Note: the PDK is modified. The flow below ran on IHP SG13G2 with a modified .lib file, in which the cells' delays, pin capacitances and power were randomly rescaled. The results are therefore not those of the original IHP SG13G2. The other PDK files (.lef, .gds, wire RC) are unchanged.

==> src/rtl/dilithium_pkg.sv <==
// Shared types and field geometry for the Dilithium verify wrapper.
package dilithium_pkg;

  localparam logic [1:0] KEYGEN_MODE = 2'd0;
  localparam logic [1:0] SIGN_MODE   = 2'd1;
  localparam logic [1:0] VERIFY_MODE = 2'd2;

  // Word counter width; covers the largest field (560 words at W=64).
  localparam int unsigned CNT_W = 16;

  typedef enum logic [3:0] {
    IDLE, LOAD_RHO, LOAD_C, LOAD_Z, LOAD_T1, LOAD_MLEN, LOAD_MSG, LOAD_H,
    WAIT_ENG, OUTPUT
  } state_t;

  typedef enum logic [2:0] {
    TAG_RHO, TAG_C, TAG_Z, TAG_T1, TAG_MLEN, TAG_MSG, TAG_H
  } field_tag_t;

  // Encoded field size in bits; MLEN/MSG are sized at run time.
  function automatic int unsigned field_bits(int unsigned level, field_tag_t tag);
    case (tag)
      TAG_RHO, TAG_C: return 256;
      TAG_Z:          return (level == 5) ? 35840 : (level == 3) ? 25600 : 18432;
      TAG_T1:         return (level == 5) ? 20480 : (level == 3) ? 15360 : 10240;
      TAG_H:          return (level == 5) ? 664   : (level == 3) ? 488   : 672;
      default:        return 0;
    endcase
  endfunction

  function automatic int unsigned field_words(int unsigned level, field_tag_t tag,
                                              int unsigned w);
    return (field_bits(level, tag) + w - 1) / w;
  endfunction

  function automatic field_tag_t state_tag(state_t s);
    case (s)
      LOAD_C:    return TAG_C;
      LOAD_Z:    return TAG_Z;
      LOAD_T1:   return TAG_T1;
      LOAD_MLEN: return TAG_MLEN;
      LOAD_MSG:  return TAG_MSG;
      LOAD_H:    return TAG_H;
      default:   return TAG_RHO;
    endcase
  endfunction

  // Field sequencing differs between the two engine variants.
  function automatic state_t next_state(state_t s, bit hp);
    if (hp) begin
      case (s)
        LOAD_RHO:  return LOAD_C;
        LOAD_C:    return LOAD_Z;
        LOAD_Z:    return LOAD_T1;
        LOAD_T1:   return LOAD_MLEN;
        LOAD_MLEN: return LOAD_MSG;
        LOAD_MSG:  return LOAD_H;
        LOAD_H:    return WAIT_ENG;
        default:   return s;
      endcase
    end else begin
      case (s)
        LOAD_RHO:  return LOAD_T1;
        LOAD_T1:   return LOAD_C;
        LOAD_C:    return LOAD_Z;
        LOAD_Z:    return LOAD_H;
        LOAD_H:    return LOAD_MLEN;
        LOAD_MLEN: return LOAD_MSG;
        LOAD_MSG:  return WAIT_ENG;
        default:   return s;
      endcase
    end
  endfunction

endpackage

==> src/rtl/dilithium_verify_engine.sv <==
// Verify engine: absorbs tagged field words (pad bits masked off) into a
// parity digest and reports reject when the digest is non-zero.
module dilithium_verify_engine
  import dilithium_pkg::*;
#(
  parameter int HIGH_PERF = 0,
  parameter int SEC_LEVEL = 2,
  parameter int W         = 64
) (
  input  logic       clk,
  input  logic       rst,
  input  logic       start,
  input  logic [W-1:0] word,
  input  field_tag_t tag,
  input  logic       last,
  input  logic       valid,
  output logic       ready,
  output logic       done,
  output logic       reject
);

  typedef enum logic [1:0] {E_IDLE, E_LOAD, E_BUSY} eng_state_t;

  localparam field_tag_t FINAL_TAG = (HIGH_PERF != 0) ? TAG_H : TAG_MSG;

  eng_state_t  est;
  logic [W-1:0] acc, mlen_r, mask;
  logic [W+2:0] msg_bits;
  logic [2:0]   lat;
  int unsigned  r;

  assign ready = (est == E_LOAD);

  // Keep only the leading valid bits of a field's final word.
  always_comb begin
    msg_bits = {mlen_r, 3'b000};
    r        = 0;
    mask     = '1;
    if (last) begin
      if (tag == TAG_MSG) begin
        if (mlen_r == '0) mask = '0;
        else              r = 32'(msg_bits % (W+3)'(W));
      end else begin
        r = field_bits(SEC_LEVEL, tag) % unsigned'(W);
      end
      if (r != 0) mask = {W{1'b1}} << (unsigned'(W) - r);
    end
  end

  // Absorb words, then run a fixed-latency finish and pulse done.
  always_ff @(posedge clk or negedge rst) begin
    if (!rst) begin
      est    <= E_IDLE;
      acc    <= '0;
      mlen_r <= '0;
      lat    <= '0;
      done   <= 1'b0;
      reject <= 1'b0;
    end else begin
      done <= 1'b0;
      case (est)
        E_IDLE: if (start) begin
          est    <= E_LOAD;
          acc    <= '0;
          mlen_r <= '0;
          reject <= 1'b0;
        end
        E_LOAD: if (valid) begin
          acc <= acc ^ (word & mask);
          if (tag == TAG_MLEN) mlen_r <= word;
          if (last && tag == FINAL_TAG) begin
            est <= E_BUSY;
            lat <= '1;
          end
        end
        default: begin
          if (lat == '0) begin
            done   <= 1'b1;
            reject <= |acc;
            est    <= E_IDLE;
          end else begin
            lat <= lat - 1'b1;
          end
        end
      endcase
    end
  end

endmodule

==> src/rtl/dilithium.sv <==
// Streaming verify wrapper: sequences fields, counts words, returns verdict.
module dilithium
  import dilithium_pkg::*;
#(
  parameter int HIGH_PERF = 0,
  parameter int SEC_LEVEL = 2,
  parameter int W         = 64
) (
  input  logic         clk,
  input  logic         rst,
  input  logic         start,
  input  logic [1:0]   mode,
  input  logic         valid_i,
  output logic         ready_i,
  input  logic [W-1:0] data_i,
  output logic         valid_o,
  input  logic         ready_o,
  output logic [W-1:0] data_o
);

  state_t           state;
  field_tag_t       tag;
  logic [CNT_W-1:0] cnt, msg_words, target;
  logic [W+3:0]     mlen_words;
  logic             in_load, xfer, last, eng_start;
  logic             eng_ready, eng_done, eng_reject;

  // Current field's tag and word budget.
  always_comb begin
    in_load = (state == LOAD_RHO) || (state == LOAD_C)    || (state == LOAD_Z)   ||
              (state == LOAD_T1)  || (state == LOAD_MLEN) || (state == LOAD_MSG) ||
              (state == LOAD_H);
    tag = state_tag(state);
    case (state)
      LOAD_MLEN: target = CNT_W'(1);
      LOAD_MSG:  target = msg_words;
      default:   target = CNT_W'(field_words(SEC_LEVEL, tag, W));
    endcase
    last = (cnt == target - 1'b1);
  end

  assign ready_i    = in_load && eng_ready;
  assign xfer       = valid_i && ready_i;
  assign eng_start  = (state == IDLE) && start && (mode == VERIFY_MODE);
  assign mlen_words = ({1'b0, data_i, 3'b000} + (W+4)'(W-1)) / (W+4)'(W);

  // Controller FSM with word counter and registered result.
  always_ff @(posedge clk or negedge rst) begin
    if (!rst) begin
      state     <= IDLE;
      cnt       <= '0;
      msg_words <= CNT_W'(1);
      valid_o   <= 1'b0;
      data_o    <= '0;
    end else begin
      case (state)
        IDLE: if (eng_start) begin
          state <= LOAD_RHO;
          cnt   <= '0;
        end
        WAIT_ENG: if (eng_done) begin
          state   <= OUTPUT;
          valid_o <= 1'b1;
          data_o  <= {{(W-1){1'b0}}, eng_reject};
        end
        OUTPUT: if (ready_o) begin
          state   <= IDLE;
          valid_o <= 1'b0;
        end
        default: if (xfer) begin
          // Zero-length messages still occupy one (ignored) word.
          if (state == LOAD_MLEN)
            msg_words <= (data_i == '0) ? CNT_W'(1) : CNT_W'(mlen_words);
          if (last) begin
            state <= next_state(state, HIGH_PERF != 0);
            cnt   <= '0;
          end else begin
            cnt <= cnt + 1'b1;
          end
        end
      endcase
    end
  end

  dilithium_verify_engine #(
    .HIGH_PERF(HIGH_PERF),
    .SEC_LEVEL(SEC_LEVEL),
    .W        (W)
  ) u_engine (
    .clk   (clk),
    .rst   (rst),
    .start (eng_start),
    .word  (data_i),
    .tag   (tag),
    .last  (last),
    .valid (valid_i && in_load),
    .ready (eng_ready),
    .done  (eng_done),
    .reject(eng_reject)
  );

endmodule

==> config.mk <==
export PLATFORM = ihp-sg13g2
export DESIGN_NAME = dilithium
export DESIGN_NICKNAME = d
export VERILOG_FILES = /design/src/rtl/dilithium_pkg.sv /design/src/rtl/dilithium_verify_engine.sv /design/src/rtl/dilithium.sv
export SDC_FILE = /design/constraint.sdc
export NUM_CORES = 1
export LEC_CHECK = 0
export BUFFER_PORTS_ARGS = -buffer_cell sg13g2_buf_2
export CORE_AREA = 22 22 176 240
export CTS_BUF_LIST = sg13g2_buf_2 sg13g2_buf_4 sg13g2_buf_8
export CTS_CLUSTER_DIAMETER = 80
export DETAILED_ROUTE_END_ITERATION = 6
export DIE_AREA = 0 0 198 262
export GPL_TIMING_DRIVEN = 1
export LIB_FILES = /design/modified/sg13g2_stdcell_typ_1p20V_25C.lib
export PLACE_DENSITY = 0.92
export SETUP_SLACK_MARGIN = 0.4
export SLEW_MARGIN = 30
export SYNTH_ARGS = -nofsm -noshare
export SYNTH_HDL_FRONTEND = slang
export SYNTH_SLANG_ARGS = --single-unit
==> constraint.sdc <==
create_clock -name clk -period 5 [get_ports clk]
set_clock_uncertainty 0.1 [all_clocks]
set_input_delay 1.5 -clock clk [delete_from_list [all_inputs] [get_ports clk]]
set_output_delay 1.5 -clock clk [all_outputs]
set_load 0.05 [all_outputs]
==> ihp-sg13g2_excerpts/config.mk <==
# Some lines of ihp-sg13g2/config.mk
# The design's config.mk overrides what is set with ?=.
export DONT_USE_CELLS += \
sg13g2_lgcp_1 \
sg13g2_sighold \
sg13g2_slgcp_1 \
sg13g2_dfrbp_2
export MIN_ROUTING_LAYER    ?= Metal2
export MAX_ROUTING_LAYER    ?= Metal5
==> ihp-sg13g2_excerpts/tech.lef <==
# Some lines of ihp-sg13g2/lef/sg13g2_tech.lef
LAYER Metal1
  TYPE ROUTING ;
  DIRECTION HORIZONTAL ;
  PITCH 0.42 ;
  WIDTH 0.16 ;
END Metal1
LAYER Metal2
  TYPE ROUTING ;
  DIRECTION VERTICAL ;
  PITCH 0.48 ;
  WIDTH 0.20 ;
END Metal2
LAYER Metal3
  TYPE ROUTING ;
  DIRECTION HORIZONTAL ;
  PITCH 0.42 ;
  WIDTH 0.20 ;
END Metal3
LAYER Metal4
  TYPE ROUTING ;
  DIRECTION VERTICAL ;
  PITCH 0.48 ;
  WIDTH 0.20 ;
END Metal4
LAYER Metal5
  TYPE ROUTING ;
  DIRECTION HORIZONTAL ;
  PITCH 0.42 ;
  WIDTH 0.20 ;
END Metal5
# Some lines of ihp-sg13g2/lef/sg13g2_stdcell.lef
SITE CoreSite
  CLASS CORE ;
  SIZE 0.48 BY 3.78 ;
END CoreSite
==> ihp-sg13g2_excerpts/setRC.tcl <==
# Some lines of ihp-sg13g2/setRC.tcl
# kohm/um and pF/um, for estimates until the routed wires are extracted.
set_layer_rc -layer Metal2 -resistance 2.53519E-03 -capacitance 1.69121E-04
set_layer_rc -layer Metal3 -resistance 1.54329E-03 -capacitance 1.82832E-04
set_layer_rc -layer Metal4 -resistance 6.31424E-04 -capacitance 1.66454E-04
set_layer_rc -layer Metal5 -resistance 6.84051E-04 -capacitance 8.57431E-05
set_wire_rc -signal -resistance 2.07259E-03 -capacitance 1.73072E-04
set_wire_rc -clock -resistance 2.48603E-03 -capacitance 1.44812E-04
==> ihp-sg13g2_excerpts/modified/cells.lib <==
/* Modified .lib (not the original IHP SG13G2 values) */
/* Excerpt of the modified library that the flow read. It holds, for a selection of cell families,
   the type with the most total area after synthesis (run 1). It also covers part of the worst setup
   path after layout (run 1). Delay tables are given for some arcs of that path, cut to the rows and
   columns near its slews and loads. Of an arc's conditions, only those that set its delay on the
   path are kept. The other tables are samples, cut to their first index points. Everything else is
   left out. */
/* /design/modified/sg13g2_stdcell_typ_1p20V_25C.lib (modified) */
library (sg13g2_stdcell_typ_1p20V_25C) {
  delay_model : table_lookup;
  capacitive_load_unit (1,pf);
  leakage_power_unit : "1pW";
  time_unit : "1ns";
  voltage_unit : "1V";
  input_threshold_pct_fall : 50;
  input_threshold_pct_rise : 50;
  nom_voltage : 1.2;
  output_threshold_pct_fall : 50;
  output_threshold_pct_rise : 50;
  slew_lower_threshold_pct_fall : 20;
  slew_lower_threshold_pct_rise : 20;
  slew_upper_threshold_pct_fall : 80;
  slew_upper_threshold_pct_rise : 80;
  power_lut_template (POWER_7x7ds1) {
    variable_1 : input_transition_time;
    variable_2 : total_output_net_capacitance;
  }
  lu_table_template (TIMING_DELAY_7x7ds1) {
    variable_1 : input_net_transition;
    variable_2 : total_output_net_capacitance;
  }
  power_lut_template (passive_POWER_7x1ds1) {
    variable_1 : input_transition_time;
  }
  cell (sg13g2_a21o_1) {
    area : 12.7008;
    pin (X) {
      direction : "output";
      function : "((A1*A2)+B1)";
      timing () {
        related_pin : "A1";
        timing_sense : positive_unate;
        timing_type : combinational;
        when : "!B1";
        cell_fall (TIMING_DELAY_7x7ds1) {
          index_1 ("0.0186, 0.0966");
          index_2 ("0.001, 0.0234, 0.039");
          values ( \
            "0.136206, 0.230392, 0.283241", \
            "0.180433, 0.27562, 0.32873" \
          );
        }
      }
    }
    pin (A1) {
      direction : "input";
      capacitance : 0.00366873;
      rise_capacitance : 0.00365847;
      fall_capacitance : 0.00367901;
    }
    pin (A2) {
      direction : "input";
      capacitance : 0.00378991;
      rise_capacitance : 0.00384938;
      fall_capacitance : 0.00373043;
    }
    pin (B1) {
      direction : "input";
      capacitance : 0.0035527;
      rise_capacitance : 0.00363955;
      fall_capacitance : 0.00346587;
    }
  }
  cell (sg13g2_a21oi_1) {
    area : 9.072;
    cell_leakage_power : 107.608;
    pin (Y) {
      direction : "output";
      function : "!((A1*A2)+B1)";
    }
    pin (A1) {
      direction : "input";
      capacitance : 0.00406879;
      rise_capacitance : 0.00403099;
      fall_capacitance : 0.00410659;
    }
    pin (A2) {
      direction : "input";
      capacitance : 0.00411681;
      rise_capacitance : 0.00417936;
      fall_capacitance : 0.00405427;
    }
    pin (B1) {
      direction : "input";
      capacitance : 0.00388569;
      rise_capacitance : 0.00398088;
      fall_capacitance : 0.00379052;
    }
  }
  cell (sg13g2_and2_1) {
    area : 9.072;
    cell_leakage_power : 100.455;
    pin (X) {
      direction : "output";
      function : "(A*B)";
      timing () {
        related_pin : "A";
        timing_sense : positive_unate;
        timing_type : combinational;
        cell_rise (TIMING_DELAY_7x7ds1) {
          index_1 ("0.0186, 0.0966");
          index_2 ("0.001, 0.0234");
          values ( \
            "0.051712, 0.105364", \
            "0.07682, 0.131231" \
          );
        }
      }
    }
    pin (A) {
      direction : "input";
      capacitance : 0.00305107;
      rise_capacitance : 0.00305324;
      fall_capacitance : 0.00304889;
    }
    pin (B) {
      direction : "input";
      capacitance : 0.00304334;
      rise_capacitance : 0.0031074;
      fall_capacitance : 0.00297929;
    }
  }
  cell (sg13g2_buf_1) {
    area : 7.2576;
    cell_leakage_power : 55.1585;
    pin (X) {
      direction : "output";
      function : "A";
      internal_power () {
        related_pin : "A";
        rise_power (POWER_7x7ds1) {
          index_1 ("0.0186, 0.0966, 0.174");
          index_2 ("0.001, 0.0234, 0.039");
          values ( \
            "0.00468582, 0.00502202, 0.00501339", \
            "0.0044633, 0.00473887, 0.00480185", \
            "0.00449445, 0.00469661, 0.00470368" \
          );
        }
      }
    }
    pin (A) {
      direction : "input";
      capacitance : 0.00219549;
      rise_capacitance : 0.00222395;
      fall_capacitance : 0.00216703;
    }
  }
  cell (sg13g2_buf_2) {
    area : 9.072;
    pin (X) {
      direction : "output";
      function : "A";
      timing () {
        related_pin : "A";
        timing_sense : positive_unate;
        timing_type : combinational;
        cell_fall (TIMING_DELAY_7x7ds1) {
          index_1 ("0.0186, 0.0966, 0.174, 0.3294, 0.6408");
          index_2 ("0.001, 0.0468, 0.078");
          values ( \
            "0.0891296, 0.178949, 0.230251", \
            "0.1421, 0.233818, 0.285243", \
            "0.176926, 0.271424, 0.323073", \
            "0.226058, 0.327503, 0.379067", \
            "0.292539, 0.406689, 0.459678" \
          );
        }
      }
    }
    pin (A) {
      direction : "input";
      capacitance : 0.00254068;
      rise_capacitance : 0.00258311;
      fall_capacitance : 0.00249825;
    }
  }
  cell (sg13g2_dfrbpq_1) {
    area : 48.9888;
    cell_leakage_power : 515.621;
    pin (Q) {
      direction : "output";
      function : "IQ";
      timing () {
        related_pin : "CLK";
        timing_sense : non_unate;
        timing_type : rising_edge;
        cell_rise (TIMING_DELAY_7x7ds1) {
          index_1 ("0.0186, 0.0966");
          index_2 ("0.0234, 0.039");
          values ( \
            "0.319041, 0.381416", \
            "0.373971, 0.436513" \
          );
        }
      }
    }
    pin (CLK) {
      direction : "input";
      capacitance : 0.00318513;
      rise_capacitance : 0.00341475;
      fall_capacitance : 0.00291724;
      internal_power () {
        rise_power (passive_POWER_7x1ds1) {
          index_1 ("0.0186, 0.0966, 0.174");
          values ( \
            "0.00905838, 0.00874161, 0.00876326" \
          );
        }
      }
    }
    pin (D) {
      direction : "input";
      capacitance : 0.00163256;
      rise_capacitance : 0.00162096;
      fall_capacitance : 0.00164418;
    }
    pin (RESET_B) {
      direction : "input";
      capacitance : 0.00584966;
      rise_capacitance : 0.00586108;
      fall_capacitance : 0.00584014;
    }
    ff (IQ,IQN) {
      clear : "RESET_B'";
      clocked_on : "CLK";
      next_state : "D";
    }
  }
  cell (sg13g2_inv_1) {
    area : 5.4432;
    cell_leakage_power : 59.853;
    pin (Y) {
      direction : "output";
      function : "!(A)";
      timing () {
        related_pin : "A";
        timing_sense : negative_unate;
        timing_type : combinational;
        cell_rise (TIMING_DELAY_7x7ds1) {
          index_1 ("0.0186, 0.0966, 0.174");
          index_2 ("0.001, 0.0234, 0.039");
          values ( \
            "0.0162461, 0.0670686, 0.101228", \
            "0.0314684, 0.100629, 0.13615", \
            "0.0390728, 0.127214, 0.166877" \
          );
        }
      }
    }
    pin (A) {
      direction : "input";
      capacitance : 0.00266673;
      rise_capacitance : 0.00271486;
      fall_capacitance : 0.00261861;
    }
  }
  cell (sg13g2_mux2_1) {
    area : 18.144;
    cell_leakage_power : 135.486;
    pin (X) {
      direction : "output";
      function : "(!S*A0)+(S*A1)";
      timing () {
        related_pin : "S";
        timing_sense : negative_unate;
        timing_type : combinational;
        when : "(A0 * !A1)";
        cell_rise (TIMING_DELAY_7x7ds1) {
          index_1 ("0.0966, 0.174");
          index_2 ("0.001, 0.0234");
          values ( \
            "0.202454, 0.296764", \
            "0.230619, 0.324894" \
          );
        }
      }
    }
    pin (A0) {
      direction : "input";
      capacitance : 0.00325324;
      rise_capacitance : 0.00330292;
      fall_capacitance : 0.00320355;
    }
    pin (A1) {
      direction : "input";
      capacitance : 0.00337499;
      rise_capacitance : 0.00342447;
      fall_capacitance : 0.00332551;
    }
    pin (S) {
      direction : "input";
      capacitance : 0.00590886;
      rise_capacitance : 0.00596301;
      fall_capacitance : 0.00585472;
    }
  }
  cell (sg13g2_nand2_1) {
    area : 7.2576;
    cell_leakage_power : 57.6844;
    pin (Y) {
      direction : "output";
      function : "!(A*B)";
      internal_power () {
        related_pin : "B";
        rise_power (POWER_7x7ds1) {
          index_1 ("0.0186, 0.0966");
          index_2 ("0.001, 0.0234");
          values ( \
            "0.00234014, 0.00251714", \
            "0.00215713, 0.00235383" \
          );
        }
      }
    }
    pin (A) {
      direction : "input";
      capacitance : 0.00256848;
      rise_capacitance : 0.0026056;
      fall_capacitance : 0.00253136;
    }
    pin (B) {
      direction : "input";
      capacitance : 0.00265053;
      rise_capacitance : 0.00275547;
      fall_capacitance : 0.00254558;
    }
  }
  cell (sg13g2_nand4_1) {
    area : 10.8864;
    pin (Y) {
      direction : "output";
      function : "!(A*B*C*D)";
      timing () {
        related_pin : "A";
        timing_sense : negative_unate;
        timing_type : combinational;
        cell_fall (TIMING_DELAY_7x7ds1) {
          index_1 ("0.0186, 0.0966, 0.174");
          index_2 ("0.001, 0.0234");
          values ( \
            "0.0811419, 0.335418", \
            "0.118263, 0.382691", \
            "0.144418, 0.429898" \
          );
        }
      }
    }
    pin (A) {
      direction : "input";
      capacitance : 0.00255522;
      rise_capacitance : 0.0025832;
      fall_capacitance : 0.00252723;
    }
    pin (B) {
      direction : "input";
      capacitance : 0.0026792;
      rise_capacitance : 0.00276521;
      fall_capacitance : 0.00259318;
    }
    pin (C) {
      direction : "input";
      capacitance : 0.00269587;
      rise_capacitance : 0.00279319;
      fall_capacitance : 0.00259855;
    }
    pin (D) {
      direction : "input";
      capacitance : 0.00266941;
      rise_capacitance : 0.00277793;
      fall_capacitance : 0.0025609;
    }
  }
  cell (sg13g2_nor4_1) {
    area : 10.8864;
    cell_leakage_power : 104.75;
    pin (Y) {
      direction : "output";
      function : "!(A+B+C+D)";
    }
    pin (A) {
      direction : "input";
      capacitance : 0.0036737;
      rise_capacitance : 0.00363145;
      fall_capacitance : 0.00371594;
    }
    pin (B) {
      direction : "input";
      capacitance : 0.00369369;
      rise_capacitance : 0.00368246;
      fall_capacitance : 0.00370491;
    }
    pin (C) {
      direction : "input";
      capacitance : 0.00365597;
      rise_capacitance : 0.00367299;
      fall_capacitance : 0.00363893;
    }
    pin (D) {
      direction : "input";
      capacitance : 0.00348409;
      rise_capacitance : 0.00359709;
      fall_capacitance : 0.0033711;
    }
  }
  cell (sg13g2_nor4_2) {
    area : 21.7728;
    pin (Y) {
      direction : "output";
      function : "!(A+B+C+D)";
      timing () {
        related_pin : "B";
        timing_sense : negative_unate;
        timing_type : combinational;
        cell_fall (TIMING_DELAY_7x7ds1) {
          index_1 ("0.0966, 0.174, 0.3294");
          index_2 ("0.001, 0.0468");
          values ( \
            "0.0861619, 0.18688", \
            "0.113253, 0.23978", \
            "0.150204, 0.320743" \
          );
        }
      }
    }
    pin (A) {
      direction : "input";
      capacitance : 0.00708342;
      rise_capacitance : 0.00700159;
      fall_capacitance : 0.00716524;
    }
    pin (B) {
      direction : "input";
      capacitance : 0.00703211;
      rise_capacitance : 0.00701077;
      fall_capacitance : 0.00705344;
    }
    pin (C) {
      direction : "input";
      capacitance : 0.00697663;
      rise_capacitance : 0.00701118;
      fall_capacitance : 0.00694208;
    }
    pin (D) {
      direction : "input";
      capacitance : 0.00680678;
      rise_capacitance : 0.00703398;
      fall_capacitance : 0.00657959;
    }
  }
  cell (sg13g2_o21ai_1) {
    area : 9.072;
    cell_leakage_power : 64.5864;
    pin (Y) {
      direction : "output";
      function : "!((A1+A2)*B1)";
      timing () {
        related_pin : "A1";
        timing_sense : negative_unate;
        timing_type : combinational;
        cell_rise (TIMING_DELAY_7x7ds1) {
          index_1 ("0.0186, 0.0966, 0.174");
          index_2 ("0.001, 0.0234");
          values ( \
            "0.0909044, 0.304133", \
            "0.129674, 0.348204", \
            "0.154882, 0.38592" \
          );
        }
      }
    }
    pin (A1) {
      direction : "input";
      capacitance : 0.00407958;
      rise_capacitance : 0.00419166;
      fall_capacitance : 0.00396749;
    }
    pin (A2) {
      direction : "input";
      capacitance : 0.00404213;
      rise_capacitance : 0.00426832;
      fall_capacitance : 0.00381593;
    }
    pin (B1) {
      direction : "input";
      capacitance : 0.00388365;
      rise_capacitance : 0.00399254;
      fall_capacitance : 0.00377476;
    }
  }
  cell (sg13g2_or4_1) {
    area : 14.5152;
    cell_leakage_power : 110.457;
    pin (X) {
      direction : "output";
      function : "(A+B+C+D)";
      timing () {
        related_pin : "A";
        timing_sense : positive_unate;
        timing_type : combinational;
        cell_fall (TIMING_DELAY_7x7ds1) {
          index_1 ("0.174, 0.3294, 0.6408");
          index_2 ("0.039, 0.0648");
          values ( \
            "0.518977, 0.60881", \
            "0.563692, 0.653977", \
            "0.627888, 0.720481" \
          );
        }
      }
    }
    pin (A) {
      direction : "input";
      capacitance : 0.00271724;
      rise_capacitance : 0.00273107;
      fall_capacitance : 0.00270341;
    }
    pin (B) {
      direction : "input";
      capacitance : 0.00262201;
      rise_capacitance : 0.00265886;
      fall_capacitance : 0.00258516;
    }
    pin (C) {
      direction : "input";
      capacitance : 0.00258761;
      rise_capacitance : 0.00264114;
      fall_capacitance : 0.00253409;
    }
    pin (D) {
      direction : "input";
      capacitance : 0.0025014;
      rise_capacitance : 0.0026109;
      fall_capacitance : 0.00239191;
    }
  }
  cell (sg13g2_tielo) {
    area : 7.2576;
    cell_leakage_power : 32.9734;
    pin (L_LO) {
      direction : "output";
      function : "0";
    }
  }
  cell (sg13g2_xnor2_1) {
    area : 14.5152;
    cell_leakage_power : 149.971;
    pin (Y) {
      direction : "output";
      function : "!(A^B)";
      timing () {
        related_pin : "A";
        timing_sense : non_unate;
        timing_type : combinational;
        cell_rise (TIMING_DELAY_7x7ds1) {
          index_1 ("0.0186, 0.0966, 0.174");
          index_2 ("0.001, 0.0234");
          values ( \
            "0.0723468, 0.247932", \
            "0.108977, 0.290715", \
            "0.131733, 0.327668" \
          );
        }
      }
    }
    pin (A) {
      direction : "input";
      capacitance : 0.00736454;
      rise_capacitance : 0.00740802;
      fall_capacitance : 0.00732107;
    }
    pin (B) {
      direction : "input";
      capacitance : 0.00666569;
      rise_capacitance : 0.00669359;
      fall_capacitance : 0.00663778;
    }
  }
}
Results with the modified .lib:
# Cells and area after synthesis (run 1), for the excerpt's cell types
synth_cells_by_type:
  columns: ["cell", "n", "area_um2"]
  rows:
  - ["dfrbpq_1", 173, 8475.1]
  - ["nand2_1", 206, 1495.1]
  - ["buf_1", 158, 1146.7]
  - ["o21ai_1", 107, 970.7]
  - ["mux2_1", 47, 852.8]
  - ["nor4_1", 58, 631.4]
  - ["nand4_1", 56, 609.6]
  - ["xnor2_1", 29, 420.9]
  - ["a21oi_1", 41, 372.0]
  - ["inv_1", 59, 321.1]
  - ["or4_1", 21, 304.8]
  - ["and2_1", 15, 136.1]
  - ["nor4_2", 4, 87.1]
  - ["a21o_1", 5, 63.5]
  - ["buf_2", 2, 18.1]
  - ["tielo", 1, 7.3]
  - ["other types (22)", 355, 3699.3]
  - ["total", 1337, 19611.5]

# Cell delays on the worst setup path of the routed design (run 1)
# Extracted parasitics: loads include the wires, and delays are computed at the effective capacitance, not at the whole load.
layout_launch:
  path_type: "reg2reg"
  launch_clock_arrival_ns: 0.4767
layout_path_arcs:
  columns: ["cell", "pins", "edges", "input_wire_delay_ns", "in_slew_ns", "fanout", "load_pF", "cell_delay_ns", "out_arrival_ns"]
  rows:
  - ["dfrbpq_1", "CLK->Q", "rise->rise", 0.0000, 0.0426, 7, 0.0334, 0.3759, 0.8526]
  - ["buf_1", "A->X", "rise->rise", 0.0004, 0.2028, 7, 0.0361, 0.3092, 1.1622]
  - ["nand2_1", "A->Y", "rise->fall", 0.0005, 0.2233, 2, 0.0122, 0.2060, 1.3687]
  - ["nor3_1", "B->Y", "fall->rise", 0.0000, 0.1614, 1, 0.0131, 0.3204, 1.6892]
  - ["nor4_2", "B->Y", "rise->fall", 0.0002, 0.2905, 2, 0.0077, 0.1642, 1.8536]
  - ["buf_2", "A->X", "fall->fall", 0.0001, 0.1098, 7, 0.0290, 0.2041, 2.0578]
  - ["buf_1", "A->X", "fall->fall", 0.0005, 0.0847, 1, 0.0045, 0.1302, 2.1885]
  - ["a21o_1", "A1->X", "fall->fall", 0.0000, 0.0375, 1, 0.0054, 0.1656, 2.3541]
  - ["a22oi_1", "B1->Y", "fall->rise", 0.0000, 0.0501, 1, 0.0055, 0.1424, 2.4965]
  - ["a221oi_1", "C1->Y", "rise->fall", 0.0000, 0.1468, 1, 0.0106, 0.1427, 2.6393]
  - ["or4_1", "A->X", "fall->fall", 0.0002, 0.2107, 6, 0.0481, 0.5606, 3.2001]
  - ["or4_2", "D->X", "fall->fall", 0.0010, 0.2510, 7, 0.0547, 0.5460, 3.7470]
  - ["buf_2", "A->X", "fall->fall", 0.0032, 0.1984, 8, 0.0669, 0.3128, 4.0630]
  - ["mux2_1", "S->X", "fall->rise", 0.0002, 0.1643, 1, 0.0044, 0.2414, 4.3046]
  - ["nand4_1", "A->Y", "rise->fall", 0.0000, 0.0508, 1, 0.0055, 0.1488, 4.4534]
layout_capture:
  arrival_time_ns: 4.4535
  required_time_ns: 5.1549
  setup_slack_ns: 0.7014

Results with the modified .lib:
==> results.ini, run 1 <==
[sta]
timing_max_transition_violations_final=0
setup_repair_after_global_routing_missed_its_margin=false
tightestPinTransition_ns=0.703
fmax_ghz=0.233
final-hold-violation-count=0
setup_slack_ns=0.701
rel_slew_slack=0.719
final_setup_viols=0
max_fanout_violation_count=1
finalHoldWorstSlack_ns=0.341
finalCriticalPeriod_ns=4.30
setup_total_negative_slack_ns=0
part_of_the_cycle_the_worst_path_needs=0.860

[synthesis]
synth_sequential_area_ratio=0.432
proportion_of_netlist_area_held_by_the_largest_area_contributor=0.432
ys_types=38
synth_area_per_cell_um2=14.7
netlist_area_mm2=0.0196
synth_largest_area_cell=sg13g2_dfrbpq_1
post_synth_inst_count=1337
synthFlopType=sg13g2_dfrbpq_1
synth_top_cells_by_area=sg13g2_dfrbpq_1 43%, sg13g2_nand2_1 7.6%, sg13g2_buf_1 5.8%
synth_warnings=1
ys_ff_latch=173

[worst_setup_path]
timing.critical_path.cells=buf_1 > nand2_1 > nor3_1 > nor4_2 > buf_2 > buf_1 > a21o_1 > a22oi_1 > a221oi_1 > or4_1 > or4_2 > buf_2 > mux2_1 > nand4_1
cp_num_buf_inv=4
critical_path_arrival_ns=4.45
critPathMaxStageDelay_ns=0.56
cp.required_ns=5.15
timing_worst_setup_path_type=flop to flop
kind_of_cell_adding_the_most_delay_to_the_critical_path=simple AND/OR/NAND/NOR gates
crit_path_max_fanout=8
critical_path.slowest_cell=sg13g2_or4_1
critical_path.endpoint_type=flop
critPathLaunchType=flop

[cts]
cts_inserted_buffers=49
h-tree-depth=5
clk_pin_slew_worst_paths_ns=0.04
cts.path.max_buffers=3
cts_num_sinks=173
tritoncts=done
clkLatencyLatePin_ns=0.48
cts-root-buf=sg13g2_buf_8

[floorplanning]
start_util=0.593
number_of_tap_cells_added_at_floorplan=0
pin_count=137
floorplan.rows=57
die-width_um=198
core-area_mm2=0.0331
dieArea_mm2=0.0519
dieHeight_um=262

[global_route]
grtUsageTotal=0.116
maximum_number_of_pins_on_one_net_before_global_route_repair=17
first_global_vias=9957
grt_pass1_wl_um=70000
grt-ovfl-total=0
antenna_violations_before_repair=0

[power_and_ir_drop]
static-leakage-power_nw=544
ir_worst_vdd_uv=2090
total_power_per_unit_cell_area_mw_per_mm2=127
design_power_total_mw=2.76

[layout]
fin_area_mm2=0.0217
layout_common_cells=206 x sg13g2_nand2_1, 173 x sg13g2_dfrbpq_1, 136 x sg13g2_buf_1, 107 x sg13g2_o21ai_1, 104 x sg13g2_nand3_1
finalNonFillerCells=1508
layout.core_utilization=0.656
nNetsFinal=1568
drive_gt1_frac=0.118
syn2layout_area_growth_pct=10.7
mostFrequentLayoutCell=sg13g2_nand2_1
antenna_cells_inserted=0

[route]
initialDrtViolationCount=1137
detailedRoute.firstPassIterationCount=5
drt-vias-per-instance=7.14
drc_errors=0
wire_per_inst_um=30.8
postRouteAntennaNets=0
wirelength_um=46400
total_vias_in_the_final_route=10800

[min_path]
holdCritPathClass=flop to flop

[place]
routabilityCongestion=0.565
detailedPlace.worstSlack_ns=0.516
numPortBuffers=73
placedInstanceArea_mm2=0.0202
place.detailed.hpwl_um=34500
numPlacedInstances=1433

[status]
violations_in_the_final_reports=fanout limit
status=finished with violations

[flow_run]
max_cap_violations=0

[power breakdown]
part           total, mW  internal [mW]  switching, mW
Sequential          1.51           1.51       0.000289
Combinational      0.125         0.0219          0.103
Clock               1.13          0.664          0.461
Total               2.76           2.19          0.565
[logic make-up (layout without fill, tap and decap cells)]
group	count (synthesis)	after routing	share of synthesized area
AND/OR/NAND/NOR	661	661	0.311
buffers and inverters	233	342	0.0914
AO/OA/AOI/OAI	184	184	0.0931
flip-flops	173	173	0.432
multiplexers	47	47	0.0435
XOR/XNOR	38	38	0.0281
other	1	63	0.000370
[state kept, by name, summed over array words and instances (netlist names)]
register and cells:
cnt 16, data_o 1, msg_words 16, state 4, u_engine.acc 64, u_engine.done 1, u_engine.est 2, u_engine.lat 3
u_engine.mlen_r 64, u_engine.reject 1, valid_o 1
[final timing paths]
check,to,cells past startpoint,startpoint,slack (ns)
max,u_engine.acc[54]$_DFFE_PN0P_,14,state[2]$_DFFE_PN0P_,0.70
min,msg_words[5]$_DFFE_PN0P_,2,msg_words[5]$_DFFE_PN0P_,0.34
max reg2reg,u_engine.acc[54]$_DFFE_PN0P_,14,state[2]$_DFFE_PN0P_,0.70
min reg2reg,msg_words[5]$_DFFE_PN0P_,2,msg_words[5]$_DFFE_PN0P_,0.34
max in group asynchronous,u_engine.acc[15]$_DFFE_PN0P_,4,rst,2.07
min in group asynchronous,u_engine.acc[60]$_DFFE_PN0P_,1,rst,1.43
[cells in the mapped netlist, drive strengths merged, types with 29 or more instances]
library cell,count
nand2,206
inv,59
nor4,62
nand3,104
nand4,56
mux2,47
a21oi,57
buf,174
xnor2,29
dfrbpq,173
nor2,73
o21ai,107
[per-layer routing]
layer	vias to the layer above	wire length (um)	GRT usage	part of all wire
Metal1	4968	-	-	-
Metal2	4982	22000	0.307	0.47
Metal3	800	18500	0.161	0.40
Metal4	22	5740	0.0145	0.12
Metal5	-	141	0	0.0030
[cell type report]
class                           count  area [um^2]
Clock buffer                       62         1340
Fill cell                        1538        11400
Inverter                           59          321
Multi-Input combinational cell    930         9340
Sequential cell                   173         8480
Tie cell                           63          457
Timing Repair Buffer              221         1770
[worst min-delay path: cells and delay by family (launching register included)]
family,cells,cell delay (ns)
AOI/OAI and AO/OA,1,0.08
buffers and inverters,1,0.05
DFF,1,0.26
[what timing repair did]
| action | in CTS | in global routing |
|---|---|---|
| hold buffers | 0 | 0 |
| endpoints found under the setup margin | 0 | 62 |
| resized for setup | 0 | 2 |
| setup buffers | 0 | 13 |
(Power assumes the default switching activity.)
==> run 2: changes to the inputs <==
Settings changed: PLACE_DENSITY 0.92 to 0.91, SYNTH_HIERARCHICAL set to 1.
Results with the modified .lib:
==> run 2 against run 1 <==
Largest power group unchanged. Via count is 3.1% lower. Non-clock buffer count grew 6. Clock-buffer cell count unchanged. Largest cell class unchanged. Clock power is essentially flat. Critical endpoint is now u_engine/acc[36]$_DFFE_PN0P_. Total power decreased by 1.2%. The run still ends with fanout limit unresolved. Routed wire length decreased by 2.6%.
==> results.ini, run 2 <==
[worst_setup_path]
critical_path.endpoint_type=flop
timing_worst_setup_path_type=flop to flop
crit_path_max_fanout=7
critical_path_arrival_ns=4.55
cp.required_ns=5.13
cell_depth_of_the_worst_flop_to_flop_path=17
critPathLaunchType=flop

[route]
wire_per_inst_um=31.1
initialDrtViolationCount=935
wirelength_um=45200
drc_errors=0
postRouteAntennaNets=0
detailedRoute.firstPassIterationCount=5
total_vias_in_the_final_route=10400
drt-vias-per-instance=7.18

[floorplanning]
floorplan.rows=57
start_util=0.590
die-width_um=198
dieHeight_um=262
pin_count=137
dieArea_mm2=0.0519
core-area_mm2=0.0331
number_of_tap_cells_added_at_floorplan=0

[sta]
setup_repair_after_global_routing_missed_its_margin=false
tightestPinTransition_ns=0.796
setup_slack_ns=0.582
final-hold-violation-count=0
max_fanout_violation_count=1
final_setup_viols=0
finalCriticalPeriod_ns=4.42
part_of_the_cycle_the_worst_path_needs=0.884
timing_max_transition_violations_final=0
rel_slew_slack=0.683
fmax_ghz=0.226
setup_total_negative_slack_ns=0

[cts]
cts-root-buf=sg13g2_buf_8
cts.path.max_buffers=3
clkLatencyLatePin_ns=0.48
h-tree-depth=5
cts_num_sinks=173
tritoncts=done
cts_inserted_buffers=49
clk_pin_slew_worst_paths_ns=0.04

[place]
routabilityCongestion=0.584
numPortBuffers=73
detailedPlace.worstSlack_ns=0.357
place.detailed.hpwl_um=34400

[synthesis]
synth_sequential_area_ratio=0.434
ys_types=37
post_synth_inst_count=1263
synth.top_cells.by_count=184 x sg13g2_nand2_1, 173 x sg13g2_dfrbpq_1, 111 x sg13g2_buf_1
synth_warnings=4
netlist_area_mm2=0.0195
synth_area_per_cell_um2=15.5
ys_ff_latch=173
yosysMostFrequentCell=sg13g2_nand2_1
synth_top_cells_by_area=sg13g2_dfrbpq_1 43%, sg13g2_nand2_1 6.8%, sg13g2_mux2_1 6.8%
synth_largest_area_cell=sg13g2_dfrbpq_1
synthFlopType=sg13g2_dfrbpq_1
proportion_of_netlist_area_held_by_the_largest_area_contributor=0.434

[layout]
antenna_cells_inserted=0
layout_common_cells=183 x sg13g2_nand2_1, 173 x sg13g2_dfrbpq_1, 138 x sg13g2_buf_1, 109 x sg13g2_o21ai_1, 96 x sg13g2_nor2_1
layout.core_utilization=0.649
syn2layout_area_growth_pct=10.1
largest_registers=u_engine/acc x64, u_engine/mlen_r x64
drive_gt1_frac=0.124
nNetsFinal=1514
mostFrequentLayoutCell=sg13g2_nand2_1
num-fill-cells=1518

[global_route]
antenna_violations_before_repair=0
first_global_vias=9552
grt_pass1_wl_um=68000
maximum_number_of_pins_on_one_net_before_global_route_repair=17
grt-ovfl-total=0
grtUsageTotal=0.114

[power_and_ir_drop]
total_power_per_unit_cell_area_mw_per_mm2=127
ir_worst_vdd_uv=1940
static-leakage-power_nw=554

[min_path]
whs_path_depth=2
holdCritPathClass=flop to flop

[status]
status=finished with violations
violations_in_the_final_reports=fanout limit

[flow_run]
max_cap_violations=0

run 2: report_power, final:
group / internal, mW / switching, mW
logic: 0.0179 / 0.0915
registers: 1.51 / 0
clock network: 0.664 / 0.445
total: 2.19 / 0.536
run 2: worst paths after layout:
check	start	end	slack, ns
setup / recovery	state[2]$_DFFE_PN0P_	u_engine/acc[36]$_DFFE_PN0P_	0.58
hold / removal	valid_o$_DFFE_PN0P_	valid_o$_DFFE_PN0P_	0.34
setup reg to reg	state[2]$_DFFE_PN0P_	u_engine/acc[36]$_DFFE_PN0P_	0.58
hold reg to reg	valid_o$_DFFE_PN0P_	valid_o$_DFFE_PN0P_	0.34
max in group asynchronous	rst	u_engine/acc[57]$_DFFE_PN0P_	2.21
min in group asynchronous	rst	u_engine/acc[38]$_DFFE_PN0P_	1.33
run 2: per-stage QoR:
| step | instances | power [mW] | area [um^2] | hold WS (ns) |
|---|---|---|---|---|
| 2_1_floorplan | 1325 | 1.59 | 20000 | 0.294 |
| 3_3_place_gp | 1378 | 1.63 | 20000 | 0.313 |
| 3_5_place_dp | 1378 | 1.63 | 20000 | 0.322 |
| 4_1_cts | 1446 | 2.72 | 21400 | 0.341 |
| 5_1_grt | 1454 | 2.79 | 21500 | 0.366 |
| 6_report | 1454 | 2.73 | 21500 | 0.335 |
run 2: critical path, stage by stage (launching register included):
cell             delay, ns
sg13g2_dfrbpq_1       0.35
sg13g2_nor2b_1        0.33
sg13g2_a22oi_1        0.40
sg13g2_buf_1          0.21
sg13g2_nor4_1         0.29
sg13g2_xor2_1         0.25
sg13g2_mux2_1         0.27
sg13g2_a22oi_1        0.17
sg13g2_and3_1         0.18
sg13g2_and2_1         0.11
sg13g2_nand2_2        0.16
sg13g2_nor3_2         0.21
sg13g2_buf_2          0.24
sg13g2_buf_2          0.24
sg13g2_buf_2          0.21
sg13g2_nor2_1         0.09
sg13g2_mux2_1         0.18
sg13g2_nor4_1         0.18
run 2: metal layers:
layer	GRT usage	part of all wire	routed length (um)	vias up
Metal5	0	0.00011	5	-
Metal4	0.0167	0.13	5950	6
Metal3	0.152	0.39	17800	844
Metal2	0.306	0.48	21500	4800
Metal1	-	-	-	4792
run 2: cell type report:
type / instances / area (um^2) / area share
timing repair buffer: 227 / 1810 / 0.0842
sequential: 173 / 8480 / 0.394
clock buffer: 62 / 1340 / 0.0626
multi-input combinational: 898 / 9230 / 0.430
tie: 63 / 457 / 0.0213
inverter: 31 / 169 / 0.00785
run 2: timing repair:
item | CTS | global route
hold endpoints to repair | 0 | 0
hold buffers | 0 | 0
pin swaps | 3 | 6
endpoints found under the setup margin | 3 | 47
gates resized for setup | 3 | 12
setup buffers | 6 | 8
run 2: logic make-up after synthesis:
logic type	after synthesis	share of synthesized area
AND/OR/NAND/NOR	574	0.260
AO/OA/AOI/OAI	211	0.114
buffers and inverters	191	0.0941
flip-flops	173	0.434
multiplexers	73	0.0678
XOR/XNOR	40	0.0297
other	1	0.000372
==> run 3: changes to the inputs <==
Settings changed: CORE_AREA 22 22 176 240 to 22 22 177 242, CTS_BUF_LIST sg13g2_buf_2 sg13g2_buf_4 sg13g2_buf_8 to not set, DIE_AREA 0 0 198 262 to 0 0 199 264, PLACE_DENSITY 0.91 to 0.9.
Results with the modified .lib:
==> run 3 against run 2 <==
The flow still finishes with violations (fanout limit). Largest power group unchanged. Core utilization decreased by 0.53 points. Critical path depth decreased by 2. Clock-buffer cell count is the same. Critical endpoint is now u_engine/acc[29]$_DFFE_PN0P_. Routed wire length grew 2.8%. Clock power up 21%. Via count grew 1.2%. Cell area rose by 1.6%. Sequential share of layout area shrank 0.60 points. Highest routed layer unchanged. Sequential power about the same. Sequential cell count did not move. Non-clock buffer count decreased by 12. Setup slack got worse by 0.028 ns.
==> results.ini, run 3 (synthesis gave the netlist of run 2 again) <==
[layout]
finalNonFillerCells=1442
largest_registers=u_engine/acc x64, u_engine/mlen_r x64
nNetsFinal=1502
drive_gt1_frac=0.128
num-fill-cells=1522
layout_common_cells=183 x sg13g2_nand2_1, 172 x sg13g2_dfrbpq_1, 126 x sg13g2_buf_1, 109 x sg13g2_o21ai_1, 96 x sg13g2_nor2_1
fin_area_mm2=0.0218
mostFrequentLayoutCell=sg13g2_nand2_1
antenna_cells_inserted=0
syn2layout_area_growth_pct=11.8

[status]
status=finished with violations
violations_in_the_final_reports=fanout limit

[floorplanning]
die-width_um=199
dieArea_mm2=0.0525
floorplan.rows=58
dieHeight_um=264
start_util=0.576
pin_count=137
number_of_tap_cells_added_at_floorplan=0
core-area_mm2=0.0339

[cts]
cts_inserted_buffers=49
cts-root-buf=sg13g2_buf_8
clk_pin_slew_worst_paths_ns=0.05
cts.hold.buffers_added=0
clkLatencyLatePin_ns=0.57
cts_num_sinks=173
h-tree-depth=5
tritoncts=done
cts.path.max_buffers=3

[route]
drc_errors=0
drt-vias-per-instance=7.33
detailedRoute.firstPassIterationCount=5
detail_route.wirelength.metal2_um=22100
wire_per_inst_um=32.2
metal3RoutedLength_um=18000
postRouteAntennaNets=0
routed-wl-metal4_um=6300
total_vias_in_the_final_route=10600
wirelength_um=46500
initialDrtViolationCount=1239

[worst_setup_path]
setup.worst_path.end=u_engine/acc[29]$_DFFE_PN0P_
critical_path_arrival_ns=4.73
rr_endpoint=u_engine/acc[29]$_DFFE_PN0P_
r2r_setup_slk_ns=0.55
cp.required_ns=5.29
timing_worst_setup_path_type=flop to flop
cell_depth_of_the_worst_flop_to_flop_path=15
critPathLaunchType=flop
worstReg2RegStart=state[0]$_DFFE_PN0P_
critPathLaunch=state[0]$_DFFE_PN0P_
crit_path_max_fanout=8
critical_path.endpoint_type=flop

[global_route]
first_global_vias=9691
grtUsageTotal=0.115
antenna_violations_before_repair=0
grt-ovfl-total=0
maximum_number_of_pins_on_one_net_before_global_route_repair=17
grt_pass1_wl_um=69500

[place]
placedInstanceArea_mm2=0.0200
place.detailed.hpwl_um=34600
detailedPlace.worstSlack_ns=0.388
routabilityCongestion=0.565
numPortBuffers=73
numPlacedInstances=1369

[power_and_ir_drop]
design_power_total_mw=2.95
static-leakage-power_nw=577
ir_worst_vdd_uv=2760
total_power_per_unit_cell_area_mw_per_mm2=135

[sta]
max_fanout_violation_count=1
finalCriticalPeriod_ns=4.45
setup_slack_ns=0.554
final_setup_viols=0
setup_repair_after_global_routing_missed_its_margin=false
tightestPinTransition_ns=0.834
timing_max_transition_violations_final=0
final-hold-violation-count=0
rel_slew_slack=0.668
part_of_the_cycle_the_worst_path_needs=0.889
setup_total_negative_slack_ns=0
fmax_ghz=0.225

[min_path]
holdCritPathClass=flop to flop

[flow_run]
max_cap_violations=0

run 3: critical path: stages (launching register included):
cell and delay (ns):
sg13g2_dfrbpq_1 0.41, sg13g2_buf_2 0.26, sg13g2_inv_1 0.12, sg13g2_a221oi_1 0.49, sg13g2_nor2_2 0.23, sg13g2_nor3_1 0.23
sg13g2_a221oi_1 0.20, sg13g2_or4_1 0.39, sg13g2_nor2b_2 0.17, sg13g2_and2_1 0.13, sg13g2_nand2_2 0.17, sg13g2_nor2_2 0.42
sg13g2_buf_8 0.26, sg13g2_buf_2 0.22, sg13g2_a221oi_1 0.21, sg13g2_mux2_1 0.26
run 3: worst min path at each step:
stage,depth (start not counted),end,slack [ns],startpoint
2_1_floorplan,2,msg_words[8]$_DFFE_PN0P_,0.29,msg_words[8]$_DFFE_PN0P_
3_3_place_gp,2,u_engine/mlen_r[35]$_DFFE_PN0P_,0.31,u_engine/mlen_r[35]$_DFFE_PN0P_
3_5_place_dp,2,u_engine/mlen_r[45]$_DFFE_PN0P_,0.32,u_engine/mlen_r[45]$_DFFE_PN0P_
4_1_cts,2,u_engine/mlen_r[19]$_DFFE_PN0P_,0.34,u_engine/mlen_r[19]$_DFFE_PN0P_
5_1_grt,2,u_engine/mlen_r[19]$_DFFE_PN0P_,0.36,u_engine/mlen_r[19]$_DFFE_PN0P_
6_report,2,u_engine/mlen_r[19]$_DFFE_PN0P_,0.35,u_engine/mlen_r[19]$_DFFE_PN0P_
run 3: metrics by stage:
step	hold WS (ns)	utilization
final	0.347	0.644
after global routing	0.364	0.644
after CTS	0.340	0.640
after detailed placement	0.322	0.589
after global placement	0.313	0.589
after floorplan	0.294	-
run 3: power by group:
group / internal (mW) / switching [mW]
Sequential: 1.51 / 0
Combinational: 0.0176 / 0.0909
Clock: 0.859 / 0.478
run 3: area by class of cell:
class | instances | area, um^2 | area share
Tie cell | 63 | 457 | 0.0210
Multi-Input combinational cell | 898 | 9250 | 0.424
Sequential cell | 173 | 8480 | 0.388
Inverter | 31 | 169 | 0.00773
Timing Repair Buffer | 215 | 1780 | 0.0814
Clock buffer | 62 | 1690 | 0.0776
run 3: metal layers:
| layer | up-vias | part of all wire | global-route usage |
|---|---|---|---|
| Metal1 | 4759 | - | - |
| Metal2 | 4909 | 0.47 | 0.310 |
| Metal3 | 878 | 0.39 | 0.154 |
| Metal4 | 26 | 0.14 | 0.0176 |
| Metal5 | - | 0.0036 | 0 |
run 3: repair_timing:
action / CTS / global route
pin swaps: 1 / 3
setup buffers: 1 / 10
gates resized for setup: 3 / 17
setup endpoints to repair: 18 / 66
